[config.mk]
export PLATFORM = ihp-sg13g2
export DESIGN_NAME = led_status_ctrl
export DESIGN_NICKNAME = d
export VERILOG_FILES = /design/src/rtl/led_status_pkg.sv /design/src/rtl/led_tick_gen.sv /design/src/rtl/led_status_ctrl.sv
export SDC_FILE = /design/constraint.sdc
export NUM_CORES = 1
export LEC_CHECK = 0
export ABC_AREA = 1
export BUFFER_PORTS_ARGS = -buffer_cell sg13g2_buf_2
export CORE_ASPECT_RATIO = 1.75
export CORE_UTILIZATION = 40
export CTS_BUF_LIST = sg13g2_buf_16
export DETAILED_ROUTE_END_ITERATION = 10
export REMOVE_ABC_BUFFERS = 1
export SLEW_MARGIN = 20
export SYNTH_ARGS = -nofsm -noshare
export SYNTH_HDL_FRONTEND = slang
export SYNTH_SLANG_ARGS = --single-unit
export TNS_END_PERCENT = 30
[constraint.sdc]
create_clock -name sclk -period 3.3 [get_ports sclk]
set_input_delay 0.99 -clock sclk [delete_from_list [all_inputs] [get_ports sclk]]
set_output_delay 0.99 -clock sclk [all_outputs]
set_load 0.1 [all_outputs]
[src/rtl/led_status_pkg.sv]
// Shared types and defaults for the front-panel LED status controller.
package led_status_pkg;

  typedef enum logic [1:0] {
    ST_IDLE  = 2'd0,
    ST_READY = 2'd1,
    ST_VEND  = 2'd2,
    ST_DENY  = 2'd3
  } led_state_e;

  localparam int          DEF_TICK_DIV    = 50000;
  localparam int          DEF_SLOW_TICKS  = 500;
  localparam int          DEF_FAST_TICKS  = 125;
  localparam int          DEF_VEND_HALVES = 6;
  localparam int          DEF_DENY_HALVES = 4;
  localparam logic [15:0] DEF_PRICE       = 16'h0300;

  localparam int KEY_VEND   = 3;
  localparam int KEY_CANCEL = 0;

  function automatic int max_int(input int a, input int b);
    return (a > b) ? a : b;
  endfunction

endpackage

[src/rtl/led_tick_gen.sv]
// Free-running prescaler: one-cycle tick every TICK_DIV sclk cycles.
module led_tick_gen #(
  parameter int TICK_DIV = 50000
) (
  input  logic sclk,
  input  logic rst_n,
  output logic tick
);

  localparam int CW = (TICK_DIV > 1) ? $clog2(TICK_DIV) : 1;
  localparam logic [CW-1:0] LAST = CW'(TICK_DIV - 1);

  logic [CW-1:0] cnt_q;

  assign tick = (cnt_q == LAST);

  always_ff @(posedge sclk or negedge rst_n) begin
    if (!rst_n) begin
      cnt_q <= '0;
    end else if (tick) begin
      cnt_q <= '0;
    end else begin
      cnt_q <= cnt_q + CW'(1);
    end
  end

endmodule

[src/rtl/led_status_ctrl.sv]
// Credit-vs-price LED controller: idle chaser, steady ready, timed vend/deny flashes.
module led_status_ctrl
  import led_status_pkg::*;
#(
  parameter int          N_LED       = 4,
  parameter int          TICK_DIV    = DEF_TICK_DIV,
  parameter int          SLOW_TICKS  = DEF_SLOW_TICKS,
  parameter int          FAST_TICKS  = DEF_FAST_TICKS,
  parameter int          VEND_HALVES = DEF_VEND_HALVES,
  parameter int          DENY_HALVES = DEF_DENY_HALVES,
  parameter logic [15:0] PRICE       = DEF_PRICE,
  parameter bit          IDLE_CHASE  = 1'b1
) (
  input  logic             sclk,
  input  logic             rst_n,
  input  logic [3:0]       flag_key,
  input  logic [23:0]      rNum,
  output logic [N_LED-1:0] led,
  output logic             busy
);

  localparam int HALF_MAX   = max_int(SLOW_TICKS, FAST_TICKS);
  localparam int TW         = (HALF_MAX > 1) ? $clog2(HALF_MAX) : 1;
  localparam int HALVES_MAX = max_int(VEND_HALVES, DENY_HALVES);
  localparam int HW         = (HALVES_MAX > 1) ? $clog2(HALVES_MAX) : 1;
  localparam int CW         = (SLOW_TICKS > 1) ? $clog2(SLOW_TICKS) : 1;

  localparam logic [TW-1:0] SLOW_LAST = TW'(SLOW_TICKS - 1);
  localparam logic [TW-1:0] FAST_LAST = TW'(FAST_TICKS - 1);
  localparam logic [HW-1:0] VEND_LAST = HW'(VEND_HALVES - 1);
  localparam logic [HW-1:0] DENY_LAST = HW'(DENY_HALVES - 1);
  localparam logic [CW-1:0] CHASE_LAST = CW'(SLOW_TICKS - 1);

  function automatic logic [N_LED-1:0] even_mask();
    logic [N_LED-1:0] m;
    m = '0;
    for (int i = 0; i < N_LED; i += 2) m[i] = 1'b1;
    return m;
  endfunction

  localparam logic [N_LED-1:0] EVEN_LEDS = even_mask();

  logic tick;
  logic ready;

  led_state_e       state_q, state_d, exit_st;
  logic [TW-1:0]    tcnt_q, tcnt_d, half_last;
  logic [HW-1:0]    halves_q, halves_d, halves_last;
  logic             phase_q, phase_d;
  logic [N_LED-1:0] chase_q, chase_d;
  logic [CW-1:0]    ccnt_q, ccnt_d;
  logic [N_LED-1:0] led_d;
  logic             busy_d;

  led_tick_gen #(.TICK_DIV(TICK_DIV)) u_tick (
    .sclk  (sclk),
    .rst_n (rst_n),
    .tick  (tick)
  );

  // Both operands are legal BCD, so a binary compare orders them correctly.
  assign ready = (rNum[23:8] >= PRICE);

  // Chaser runs in every state so IDLE resumes wherever it happens to be.
  always_comb begin
    chase_d = chase_q;
    ccnt_d  = ccnt_q;
    if (tick) begin
      if (ccnt_q == CHASE_LAST) begin
        ccnt_d  = '0;
        chase_d = {chase_q[N_LED-2:0], chase_q[N_LED-1]};
      end else begin
        ccnt_d = ccnt_q + CW'(1);
      end
    end
  end

  always_comb begin
    state_d     = state_q;
    tcnt_d      = tcnt_q;
    halves_d    = halves_q;
    phase_d     = phase_q;
    exit_st     = ready ? ST_READY : ST_IDLE;
    half_last   = (state_q == ST_VEND) ? FAST_LAST : SLOW_LAST;
    halves_last = (state_q == ST_VEND) ? VEND_LAST : DENY_LAST;

    case (state_q)
      ST_IDLE: begin
        if (ready) begin
          state_d = ST_READY;
        end else if (flag_key[KEY_VEND]) begin
          state_d  = ST_DENY;
          tcnt_d   = '0;
          halves_d = '0;
          phase_d  = 1'b1;
        end
      end
      ST_READY: begin
        if (flag_key[KEY_VEND]) begin
          state_d  = ST_VEND;
          tcnt_d   = '0;
          halves_d = '0;
          phase_d  = 1'b1;
        end else if (!ready) begin
          state_d = ST_IDLE;
        end
      end
      ST_VEND, ST_DENY: begin
        // Cancel beats everything; a repeated vend key is deliberately ignored.
        if (flag_key[KEY_CANCEL]) begin
          state_d = exit_st;
        end else if (tick) begin
          if (tcnt_q == half_last) begin
            tcnt_d  = '0;
            phase_d = ~phase_q;
            if (halves_q == halves_last) begin
              state_d = exit_st;
            end else begin
              halves_d = halves_q + HW'(1);
            end
          end else begin
            tcnt_d = tcnt_q + TW'(1);
          end
        end
      end
      default: state_d = ST_IDLE;
    endcase

    case (state_d)
      ST_IDLE:  led_d = IDLE_CHASE ? chase_d : '0;
      ST_READY: led_d = '1;
      ST_VEND:  led_d = phase_d ? '1 : '0;
      ST_DENY:  led_d = phase_d ? EVEN_LEDS : ~EVEN_LEDS;
      default:  led_d = '0;
    endcase
    busy_d = (state_d == ST_VEND) || (state_d == ST_DENY);
  end

  always_ff @(posedge sclk or negedge rst_n) begin
    if (!rst_n) begin
      state_q  <= ST_IDLE;
      tcnt_q   <= '0;
      halves_q <= '0;
      phase_q  <= 1'b0;
      chase_q  <= N_LED'(1);
      ccnt_q   <= '0;
      led      <= '0;
      busy     <= 1'b0;
    end else begin
      state_q  <= state_d;
      tcnt_q   <= tcnt_d;
      halves_q <= halves_d;
      phase_q  <= phase_d;
      chase_q  <= chase_d;
      ccnt_q   <= ccnt_d;
      led      <= led_d;
      busy     <= busy_d;
    end
  end

endmodule

==> results of run 1 <==
==> routing by layer <==
metal   GRT usage, %  up-vias
Metal5             0        -
Metal2          14.5      871
Metal1             -     1091
Metal4             0        0
Metal3          7.30       55
==> cells in the mapped netlist, drive strengths merged <==
master,number
a21o,3
nor3,17
nand2b,4
a21oi,17
nand3,17
nand2,64
o21ai,10
or2,2
nor2,46
dfrbpq,48
buf,2
xor2,2
and2,2
a22oi,4
nor4,4
mux2,1
xnor2,7
nor2b,8
nand4,4
inv,44
and3,2
==> state kept, by name (all words and copies together), names as in the netlist <==
name and cells:
tcnt_q 9, led 4, u_tick.cnt_q 16, halves_q 3
chase_q 4, phase_q 1, state_q 1, ccnt_q 9
busy 1
==> power by group <==
part / switching [W] / internal (W)
clock network: 0.000168 / 0.000396
registers: 0.0000290 / 0.000871
logic: 0.000222 / 0.0000804
==> metrics by stage <==
step	hold slack (ns)	instances	area [um^2]	power, W
global route	0.294	340	5100	0.00184
CTS	0.279	340	5100	0.00178
global placement	0.269	331	4690	0.00120
floorplan	0.258	306	4480	0.00112
finish	0.277	340	5100	0.00177
detailed placement	0.270	331	4690	0.00121
==> worst max-delay path, delay by kind of cell <==
kind | cells | cell delay, ns
simple gates | 7 | 0.74
buf+inv | 3 | 0.35
compound gates | 2 | 0.21
==> cell families after synthesis <==
logic type,after synthesis,share of synthesized area (%)
simple gates,170,31.4
mux,1,0.404
xor+xnor,9,2.91
compound gates,34,7.26
flops,48,52.3
buf+inv,46,5.69
==> layout make-up <==
cell class	count	area, um^2	share of cell area [%]
multi-input combinational	214	1890	37.0
timing repair buffer	25	210	4.13
inverter	44	240	4.70
sequential	48	2350	46.1
clock buffer	9	408	8.01
==> worst max path at each step <==
stage | startpoint | to | slack, ns | cells after the start
after floorplan | rNum[22] | halves_q[1] | 1.17 | 10
after global placement | rNum[20] | tcnt_q[6] | 0.87 | 12
after detailed placement | rNum[20] | tcnt_q[7] | 0.89 | 12
after CTS | rNum[20] | tcnt_q[7] | 1.04 | 12
after global routing | rNum[20] | tcnt_q[8] | 0.83 | 12
final | rNum[20] | tcnt_q[7] | 1.03 | 12
==> summary.txt, run 1 <==
Floorplan
  • N_taps: 0
  • Starting Density: 41.4%
  • CORE AREA: 0.0108 mm^2
  • Die ar.: 0.0202 mm^2
  • Die H: 175 um
  • Die W: 115 um
  • FP Rows: 36
  • Top-Level Pins: 35

Global route
  • Tot GR Track Use: about 5.3%
  • Largest net degree at the start of global routing: 9
  • Initial antenna violation count: 0
  • Vias in the first global route: 1,987
  • Remaining global-route overflow: 0
  • First-pass GRT wire length: ~12,000 um

Timing
  • Final setup vio count: 0
  • Sum Neg Setup Slack: 0 ns
  • Period utilisation layout: 68.9%
  • Fmax: approximately 440 MHz
  • Max-fanout violation count: 0
  • Slew Viols, Final: 0
  • Clock Skews: 0.00309 ns
  • Max-Slew Margin vs Limit: 88.2%
  • Slew @ Worst Pin: 0.296 ns
  • Worst Setup Slack, final: ~1.0 ns
  • Final hold vios: 0
  • RSZ-0062 raised after global routing: false
  • Minimum clock period: 2.27 ns

Clock network
  • Postcts setup bufs: 0
  • Clock buffer depth: 2
  • Clock Latency Late Sink: 0.16 ns
  • Root Buffer: buf_16
  • Cts hold-fix bufs: 0
  • Reg clk slew, reported paths: about 0.020 ns
  • Inserted Clock Buffers: 9
  • H-tree depth: 3
  • Clock sinks: 48
  • CTS tree: done
  • Resized cells post-CTS: 0

Routing
  • DR vias: 2,017
  • Routed vias/inst: 5.93
  • Metal4 wire len: 300 um
  • Post-route DRC: 0
  • TritonRoute pass-1 iters: 4
  • DRT iter0 DRCs: 104
  • WL/cell: 20.9 um
  • Top layer in use: Metal4
  • Routed wire length: 7100 um
  • Routed wl Metal3: between 2000 and 3000 um
  • WL Metal2: 4040 um
  • Post-route ant nets: 0

Logic synthesis
  • Post-synthesis cell area: 0.00449 mm^2
  • Seq/Total Area, Yosys: a little over half
  • Post-synthesis cell type count: 26
  • Syn Inst Count: 308
  • Synth top area share: 52.3%
  • FF+latch count, synth: 48
  • Yosys warns: 1
  • Avg Inst Size Synth: 14.6 um^2
  • Largest cells by area after synthesis: dfrbpq_1 52%, nand2_1 9.9%, nor2_1 7.3%, inv_1 5.3%, a21oi_1 3.4%
  • Synth area leader: dfrbpq_1

Placed design
  • Pre-CTS setup slack: 0.886 ns
  • Buffers added on ports: 16
  • Final GP Congestion: 0.479
  • DP HPWL: 5560 um

Final layout
  • Antenna diodes: 0
  • Most common cell after layout, fill and taps aside: nand2_1
  • Most frequent cells in the layout: 61 x nand2_1, 48 x dfrbpq_1, 45 x nor2_1, 44 x inv_1
  • Final Util: between 40 and 50%
  • P&R area growth vs syn: 13.4%
  • Net count, final: 372
  • Fillcell total: 654
  • Share of layout cells above drive strength 1: 9.71%

Worst setup path
  • Setup slack, reg-to-reg: ~1.6 ns
  • Most Frequent Cell on Critical Path: nand2_1
  • CP Data Required Time: 3.33 ns
  • R2r startpoint: u_tick.cnt_q[0]
  • Crit path cell chain: buf_2 -> nor2_1 -> nand2_1 -> nor3_1 -> nand2_1 -> nand2_1 -> o21ai_1 -> inv_1 -> buf_1 -> nand3_1 -> nand2b_1 -> a22oi_1
  • Crit path max-delay cell type: buf_1
  • Worst R2R End: tcnt_q[7]
  • Crit path kind: input port to flop
  • CP max FO: 8
  • CP max stage delay: 0.18 ns
  • Worst EP arrival: around 2.3 ns
  • CP Capture Type: flop
  • FF-to-FF path depth: 10
  • Setup crit start kind: input port

Worst hold path
  • HP Start: u_tick.cnt_q[1]
  • Min-delay worst type: flop to flop
  • Min-Delay Path Depth: 1
  • Hold endpoint: u_tick.cnt_q[1]

Flow run
  • Max Cap Viol: 0

Run status
  • Status: finished, final reports clean

Power
  • Worst IR Drop VDD: 2.09 mV
  • Pleak: 381 nW
  • PD cells: 347 mW/mm^2
Note: power is estimated with default switching activity, not from simulation.
==> run 2: changes to the inputs <==
Clock period 3.3 ns to 2.2 ns, I/O delays scaled along.
==> run 2 against run 1 <==
  * Final cell count grew 0.88%
  * Total power grew 51%
  * Sequential power grew 50%
  * Setup slack lost 0.58 ns
  * Largest cell class unchanged
==> summary.txt, run 2 (synthesized netlist as in run 1, its figures left out) <==
Timing
  • Period utilisation layout: 79.7%
  • Fmax: 570 MHz
  • Max-fanout violation count: 0
  • Worst hold slack: ~0.28 ns
  • Clock Skews: about 0.0028 ns
  • Final setup vio count: 0
  • Max-Slew Margin vs Limit: a little under 90%
  • Final hold vios: 0
  • Slew @ Worst Pin: 0.289 ns
  • Minimum clock period: 1.75 ns
  • Slew Viols, Final: 0
  • Sum Neg Setup Slack: 0 ns
  • RSZ-0062 raised after global routing: false

Final layout
  • Share of layout cells above drive strength 1: about 9.6%
  • Top Registers: u_tick.cnt_q x16, ccnt_q x9, tcnt_q x9
  • Net count, final: 375
  • Largest register FFs: 16
  • Antenna diodes: 0
  • Biggest register: u_tick.cnt_q
  • Most common cell after layout, fill and taps aside: nand2_1
  • Fillcell total: 646
  • Most frequent cells in the layout: 61 x nand2_1, 48 x dfrbpq_1, 45 x nor2_1, 44 x inv_1
  • P&R area growth vs syn: 13.9%
  • Design Area, Final: 0.00512 mm^2
  • Final Util: 47.2%

Worst setup path
  • Setup slack, reg-to-reg: 0.59 ns
  • Crit path max-delay cell type: nor3_1
  • Kind of cell adding the most delay to the critical path: simple AND/OR/NAND/NOR gates
  • CP Capture Type: flop
  • Worst setup path end: halves_q[1]
  • Worst R2R End: led[1]
  • Stages on the worst setup path: 11
  • CP Data Required Time: 2.24 ns
  • Setup crit start kind: input port
  • CP max FO: 5
  • CP Buf/Inv Count: 2
  • Worst EP arrival: 1.80 ns
  • Most Frequent Cell on Critical Path: nand2_1
  • CP max stage delay: 0.20 ns
  • Crit path from: rNum[22]
  • R2r startpoint: u_tick.cnt_q[0]
  • Crit path cell chain: buf_2 -> or2_1 -> nor3_1 -> nand2_1 -> nand2_1 -> o21ai_1 -> inv_1 -> nand2_1 -> nor2_1 -> xnor2_1 -> nor2_1
  • Crit path kind: input port to flop
  • FF-to-FF path depth: 14

Floorplan
  • Die W: 115 um
  • N_taps: 0
  • Starting Density: 41.4%
  • FP Rows: 36
  • Die ar.: 0.0202 mm^2
  • Die H: 175 um
  • Top-Level Pins: 35
  • CORE AREA: 0.0108 mm^2

Global route
  • GR Layer Usage Metal4: 0%
  • Most Crowded Layer GR: Metal2
  • First-pass GRT wire length: 11,900 um
  • Largest net degree at the start of global routing: 9
  • Remaining global-route overflow: 0
  • Metal2 Track Usage GR: roughly 15%
  • Tot GR Track Use: 5.40%
  • Vias in the first global route: ~2.0k
  • Initial antenna violation count: 0
  • Metal3 GRT Util: 7.48%

Routing
  • Post-route DRC: 0
  • Post-route ant nets: 0
  • WL/cell: 20.6 um
  • Routed wl Metal3: 2630 um
  • WL Metal2: 4190 um
  • Metal4 wire len: between 200 and 250 um
  • DRT iter0 DRCs: between 100 and 150
  • Routed wire length: 7050 um
  • TritonRoute pass-1 iters: 4
  • Routed vias/inst: 5.86
  • DR vias: 2,009

Placed design
  • DP HPWL: 5630 um
  • Placed Area: 0.00471 mm^2
  • Buffers added on ports: 16
  • Final GP Congestion: 0.481

Power
  • Pleak: 381 nW
  • Worst IR Drop VDD: 2.84 mV
  • PD cells: between 500 and 600 mW/mm^2

Clock network
  • Cts hold-fix bufs: 0
  • Clock buffer depth: 2
  • Clock Latency Late Sink: 0.16 ns
  • Inserted Clock Buffers: 9
  • H-tree depth: 3
  • Postcts setup bufs: 0
  • Reg clk slew, reported paths: 0.02 ns
  • Resized cells post-CTS: 0
  • Root Buffer: buf_16
  • Clock sinks: 48
  • CTS tree: done

Worst hold path
  • Min-delay worst type: flop to flop
  • Min-Delay Path Depth: 1

Run status
  • Status: finished, final reports clean

Flow run
  • Max Cap Viol: 0
[run 2: routing by layer]
metal   up-vias  share of wire, %
Metal5        -                 0
Metal4        0               3.2
Metal3       44                37
Metal2      861                59
Metal1     1104                 -
[run 2: metrics by stage]
stage	worst slack [ns]	total power (W)	cells
floorplan	0.400	0.00169	306
global placement	0.294	0.00182	334
detailed placement	0.262	0.00183	334
CTS	0.438	0.00268	343
global route	0.302	0.00277	343
finish	0.446	0.00266	343
[run 2: worst register-to-register path, stage delays in order, from the launching register on]
cell	delay, ns
dfrbpq_1	0.21
nand2_2	0.09
nor2_1	0.09
nand2_1	0.09
nor2_1	0.07
nand2_1	0.20
nor2_1	0.09
nand2_1	0.08
nand2_1	0.06
nand2_1	0.07
nand3_1	0.05
nand2_1	0.10
nor2_1	0.16
nand2_1	0.08
nand2_1	0.05
[run 2: where the power goes]
group / switching, W / internal, W
Clock: 0.000253 / 0.000594
Combinational: 0.000338 / 0.000126
Sequential: 0.0000453 / 0.00131
[run 2: how the worst min path moves through the flow]
stage	end	start	slack, ns
detailed placement	u_tick.cnt_q[1]	u_tick.cnt_q[1]	0.27
finish	u_tick.cnt_q[0]	u_tick.cnt_q[0]	0.28
global placement	u_tick.cnt_q[1]	u_tick.cnt_q[1]	0.27
CTS	u_tick.cnt_q[0]	u_tick.cnt_q[0]	0.28
floorplan	u_tick.cnt_q[1]	u_tick.cnt_q[1]	0.26
global route	u_tick.cnt_q[1]	u_tick.cnt_q[1]	0.30
[run 2: area by class of cell]
type                    instances  area (um^2)  area share (%)
flip-flops and latches         48         2350            45.9
clock buffers                   9          408            7.98
repair buffers                 28          232            4.54
multi-input cells             214         1890            36.9
inverters                      44          240            4.68
==> run 3: changes to the inputs <==
Settings changed: ABC_AREA 1 to 0.
Clock period 2.2 ns to 1.75 ns, I/O delays scaled along.
==> run 3 against run 2 <==
  * Count of clock-buffer cells in the layout stayed put
  * Sequential cell count unchanged
  * Synthesized area is 2.9% lower
  * Routed wire length fell by 8.7%
  * Global-route usage shrank 0.41 points
  * Critical endpoint is now tcnt_q[8]
  * Largest power group unchanged
  * Sequential share of layout area rose by 1.1 points
==> summary.txt, run 3 <==
Run status
  • Status: finished, final reports clean

Floorplan
  • Starting Density: roughly 40%
  • Top-Level Pins: 35
  • Die ar.: a little under 0.02 mm^2
  • Die W: 114 um
  • Die H: 173 um
  • CORE AREA: around 0.011 mm^2
  • FP Rows: 36
  • N_taps: 0

Power
  • NetSw: 0.000803 W
  • Tot Pwr: about 0.0034 W
  • Pleak: 376 nW
  • Internal: 0.00259 W
  • Worst IR Drop VDD: 2.82 mV
  • Clk pwr share: 31.1%
  • PD cells: 679 mW/mm^2
  • Switching portion of total power: 23.7%
  • Reg power frac: a little over 50%
  • Combinational Power Share: 18.4%

Clock network
  • Reg clk slew, reported paths: roughly 0.020 ns
  • Cts hold-fix bufs: 0
  • CTS tree: done
  • Clock Latency Late Sink: 0.16 ns
  • Root Buffer: buf_16
  • Inserted Clock Buffers: 9
  • H-tree depth: 3
  • Postcts setup bufs: 0
  • Clock sinks: 48
  • Resized cells post-CTS: 0
  • Clock buffer depth: 2

Logic synthesis
  • FF+latch count, synth: 48
  • Count leader, synth: dfrbpq_1
  • Synth top area share: between 50 and 60%
  • Largest cells by area after synthesis: dfrbpq_1 54%, xnor2_1 6.0%, nor2_1 5.0%, xor2_1 3.7%, nand2_1 3.5%
  • Primary FF master, synth: dfrbpq_1
  • Syn Inst Count: between 200 and 250
  • Post-synthesis cell area: about 0.0044 mm^2
  • Avg Inst Size Synth: 17.6 um^2
  • Yosys warns: 1
  • Seq/Total Area, Yosys: about 54%
  • Synth area leader: dfrbpq_1
  • Post-synthesis cell type count: 32
  • Synth top cells by count: 48 x dfrbpq_1, 30 x nor2_1, 21 x nand2_1

Worst hold path
  • Hold endpoint: u_tick.cnt_q[3]
  • Min-delay worst type: flop to flop
  • HP Start: u_tick.cnt_q[3]
  • Min-Delay Path Depth: 1

Final layout
  • Net count, final: 315
  • Largest register FFs: 16
  • P&R area growth vs syn: 14.4%
  • Final non-filler cell total: 283
  • Most frequent cells in the layout: 48 x dfrbpq_1, 30 x nor2_1, 21 x nand2_1, 19 x buf_2
  • Top Registers: u_tick.cnt_q x16, ccnt_q x9, tcnt_q x9
  • Biggest register: u_tick.cnt_q
  • Design Area, Final: 0.00500 mm^2
  • Antenna diodes: 0
  • Share of layout cells above drive strength 1: between 10% and 20%
  • Most common cell after layout, fill and taps aside: dfrbpq_1

Routing
  • DRT iter0 DRCs: 85
  • Routed wire length: 6440 um
  • Routed vias/inst: roughly 6.2
  • WL Metal2: 4280 um
  • TritonRoute pass-1 iters: 4
  • Post-route ant nets: 0
  • WL/cell: 22.7 um
  • Routed wl Metal3: 2060 um
  • Metal4 wire len: 104 um
  • DR vias: 1,757
  • Post-route DRC: 0

Timing
  • Max-Slew Margin vs Limit: slightly below 90%
  • Max-fanout violation count: 0
  • Fmax: 623 MHz
  • Slew @ Worst Pin: 0.272 ns
  • Slew Viols, Final: 0
  • Worst Setup Slack, final: 0.144 ns
  • Period utilisation layout: 91.7%
  • Final setup vio count: 0
  • Minimum clock period: 1.61 ns
  • Final hold vios: 0
  • RSZ-0062 raised after global routing: false
  • Clock Skews: 0.00214 ns
  • Worst hold slack: 0.281 ns

Worst setup path
  • Setup slack, reg-to-reg: 0.18 ns
  • CP Data Required Time: ~1.8 ns
  • Setup crit start kind: input port
  • Crit path kind: input port to flop
  • R2r startpoint: u_tick.cnt_q[12]
  • Worst EP arrival: 1.65 ns
  • Worst R2R End: led[0]
  • CP max FO: 5
  • CP Capture Type: flop
  • FF-to-FF path depth: 8

Placed design
  • Buffers added on ports: 16
  • Placed insts: 274
  • Placed Area: about 0.0046 mm^2
  • Pre-CTS setup slack: about 0.0029 ns
  • Final GP Congestion: 0.436
  • DP HPWL: 4960 um

Global route
  • Largest net degree at the start of global routing: 9
  • Remaining global-route overflow: 0
  • Tot GR Track Use: under 10%
  • Vias in the first global route: between 1.5k and 2k
  • First-pass GRT wire length: 10,600 um
  • Initial antenna violation count: 0

Flow run
  • Max Cap Viol: 0
[run 3: cell count changes after synthesis, moves of 7 or more]
cell / before / now
xnor2_1: 7 / 18
nor3_1: 14 / 7
nor2b_1: 8 / 0
nand2_1: 61 / 21
nor2_1: 45 / 30
xor2_1: 2 / 11
a21oi_1: 17 / 7
inv_1: 44 / 18
[run 3: worst max-delay path by stage]
stage	start	end	slack, ns	cells after the start
floorplan	busy	halves_q[1]	-0.04	7
global placement	rNum[21]	tcnt_q[3]	0.01	9
detailed placement	rNum[21]	tcnt_q[8]	0.003	8
CTS	u_tick.cnt_q[12]	led[0]	0.15	8
global route	u_tick.cnt_q[12]	led[0]	0.02	8
finish	rNum[21]	tcnt_q[8]	0.14	8
[run 3: kinds of logic after synthesis]
group,share of synthesized area (%)
and+or+nand+nor,25.5
muxes,0.831
DFF,53.9
xor gates and xnor gates,9.64
AOI/OAI and AO/OA,6.15
buffers and inverters,3.99
[run 3: critical path, stage by stage]
cell and delay [ns]:
buf_2 0.06, or4_1 0.21, nor4_2 0.12, o21ai_1 0.16, a21o_1 0.20, nor4_1 0.20
xnor2_1 0.14, nor2_1 0.05
[run 3: power groups by stage]
stage	sequential (W)	clock (W)	combinational [W]
global placement	0.00172	0	0.000617
finish	0.00171	0.00106	0.000624
floorplan	0.00190	0	0.000256
CTS	0.00171	0.00107	0.000630
detailed placement	0.00172	0	0.000625
global route	0.00172	0.00111	0.000677
[run 3: layer usage]
layer,global-route usage [%],share of wire (%)
Metal4,0,1.6
Metal5,0,0
Metal2,14.7,66
Metal3,6.03,32
[run 3: stage by stage]
stage	utilization (%)	setup TNS (ns)
after floorplan	-	-0.0578
after global placement	43.1	0
after detailed placement	43.1	0
after CTS	46.9	0
after global routing	46.9	0
final	46.9	0
[run 3: cell type report]
class                      count  area (um^2)
timing repair buffer          33          298
clock buffer                   9          408
fill                         635         5650
inverter                      18         98.0
multi-input combinational    175         1840
sequential                    48         2350
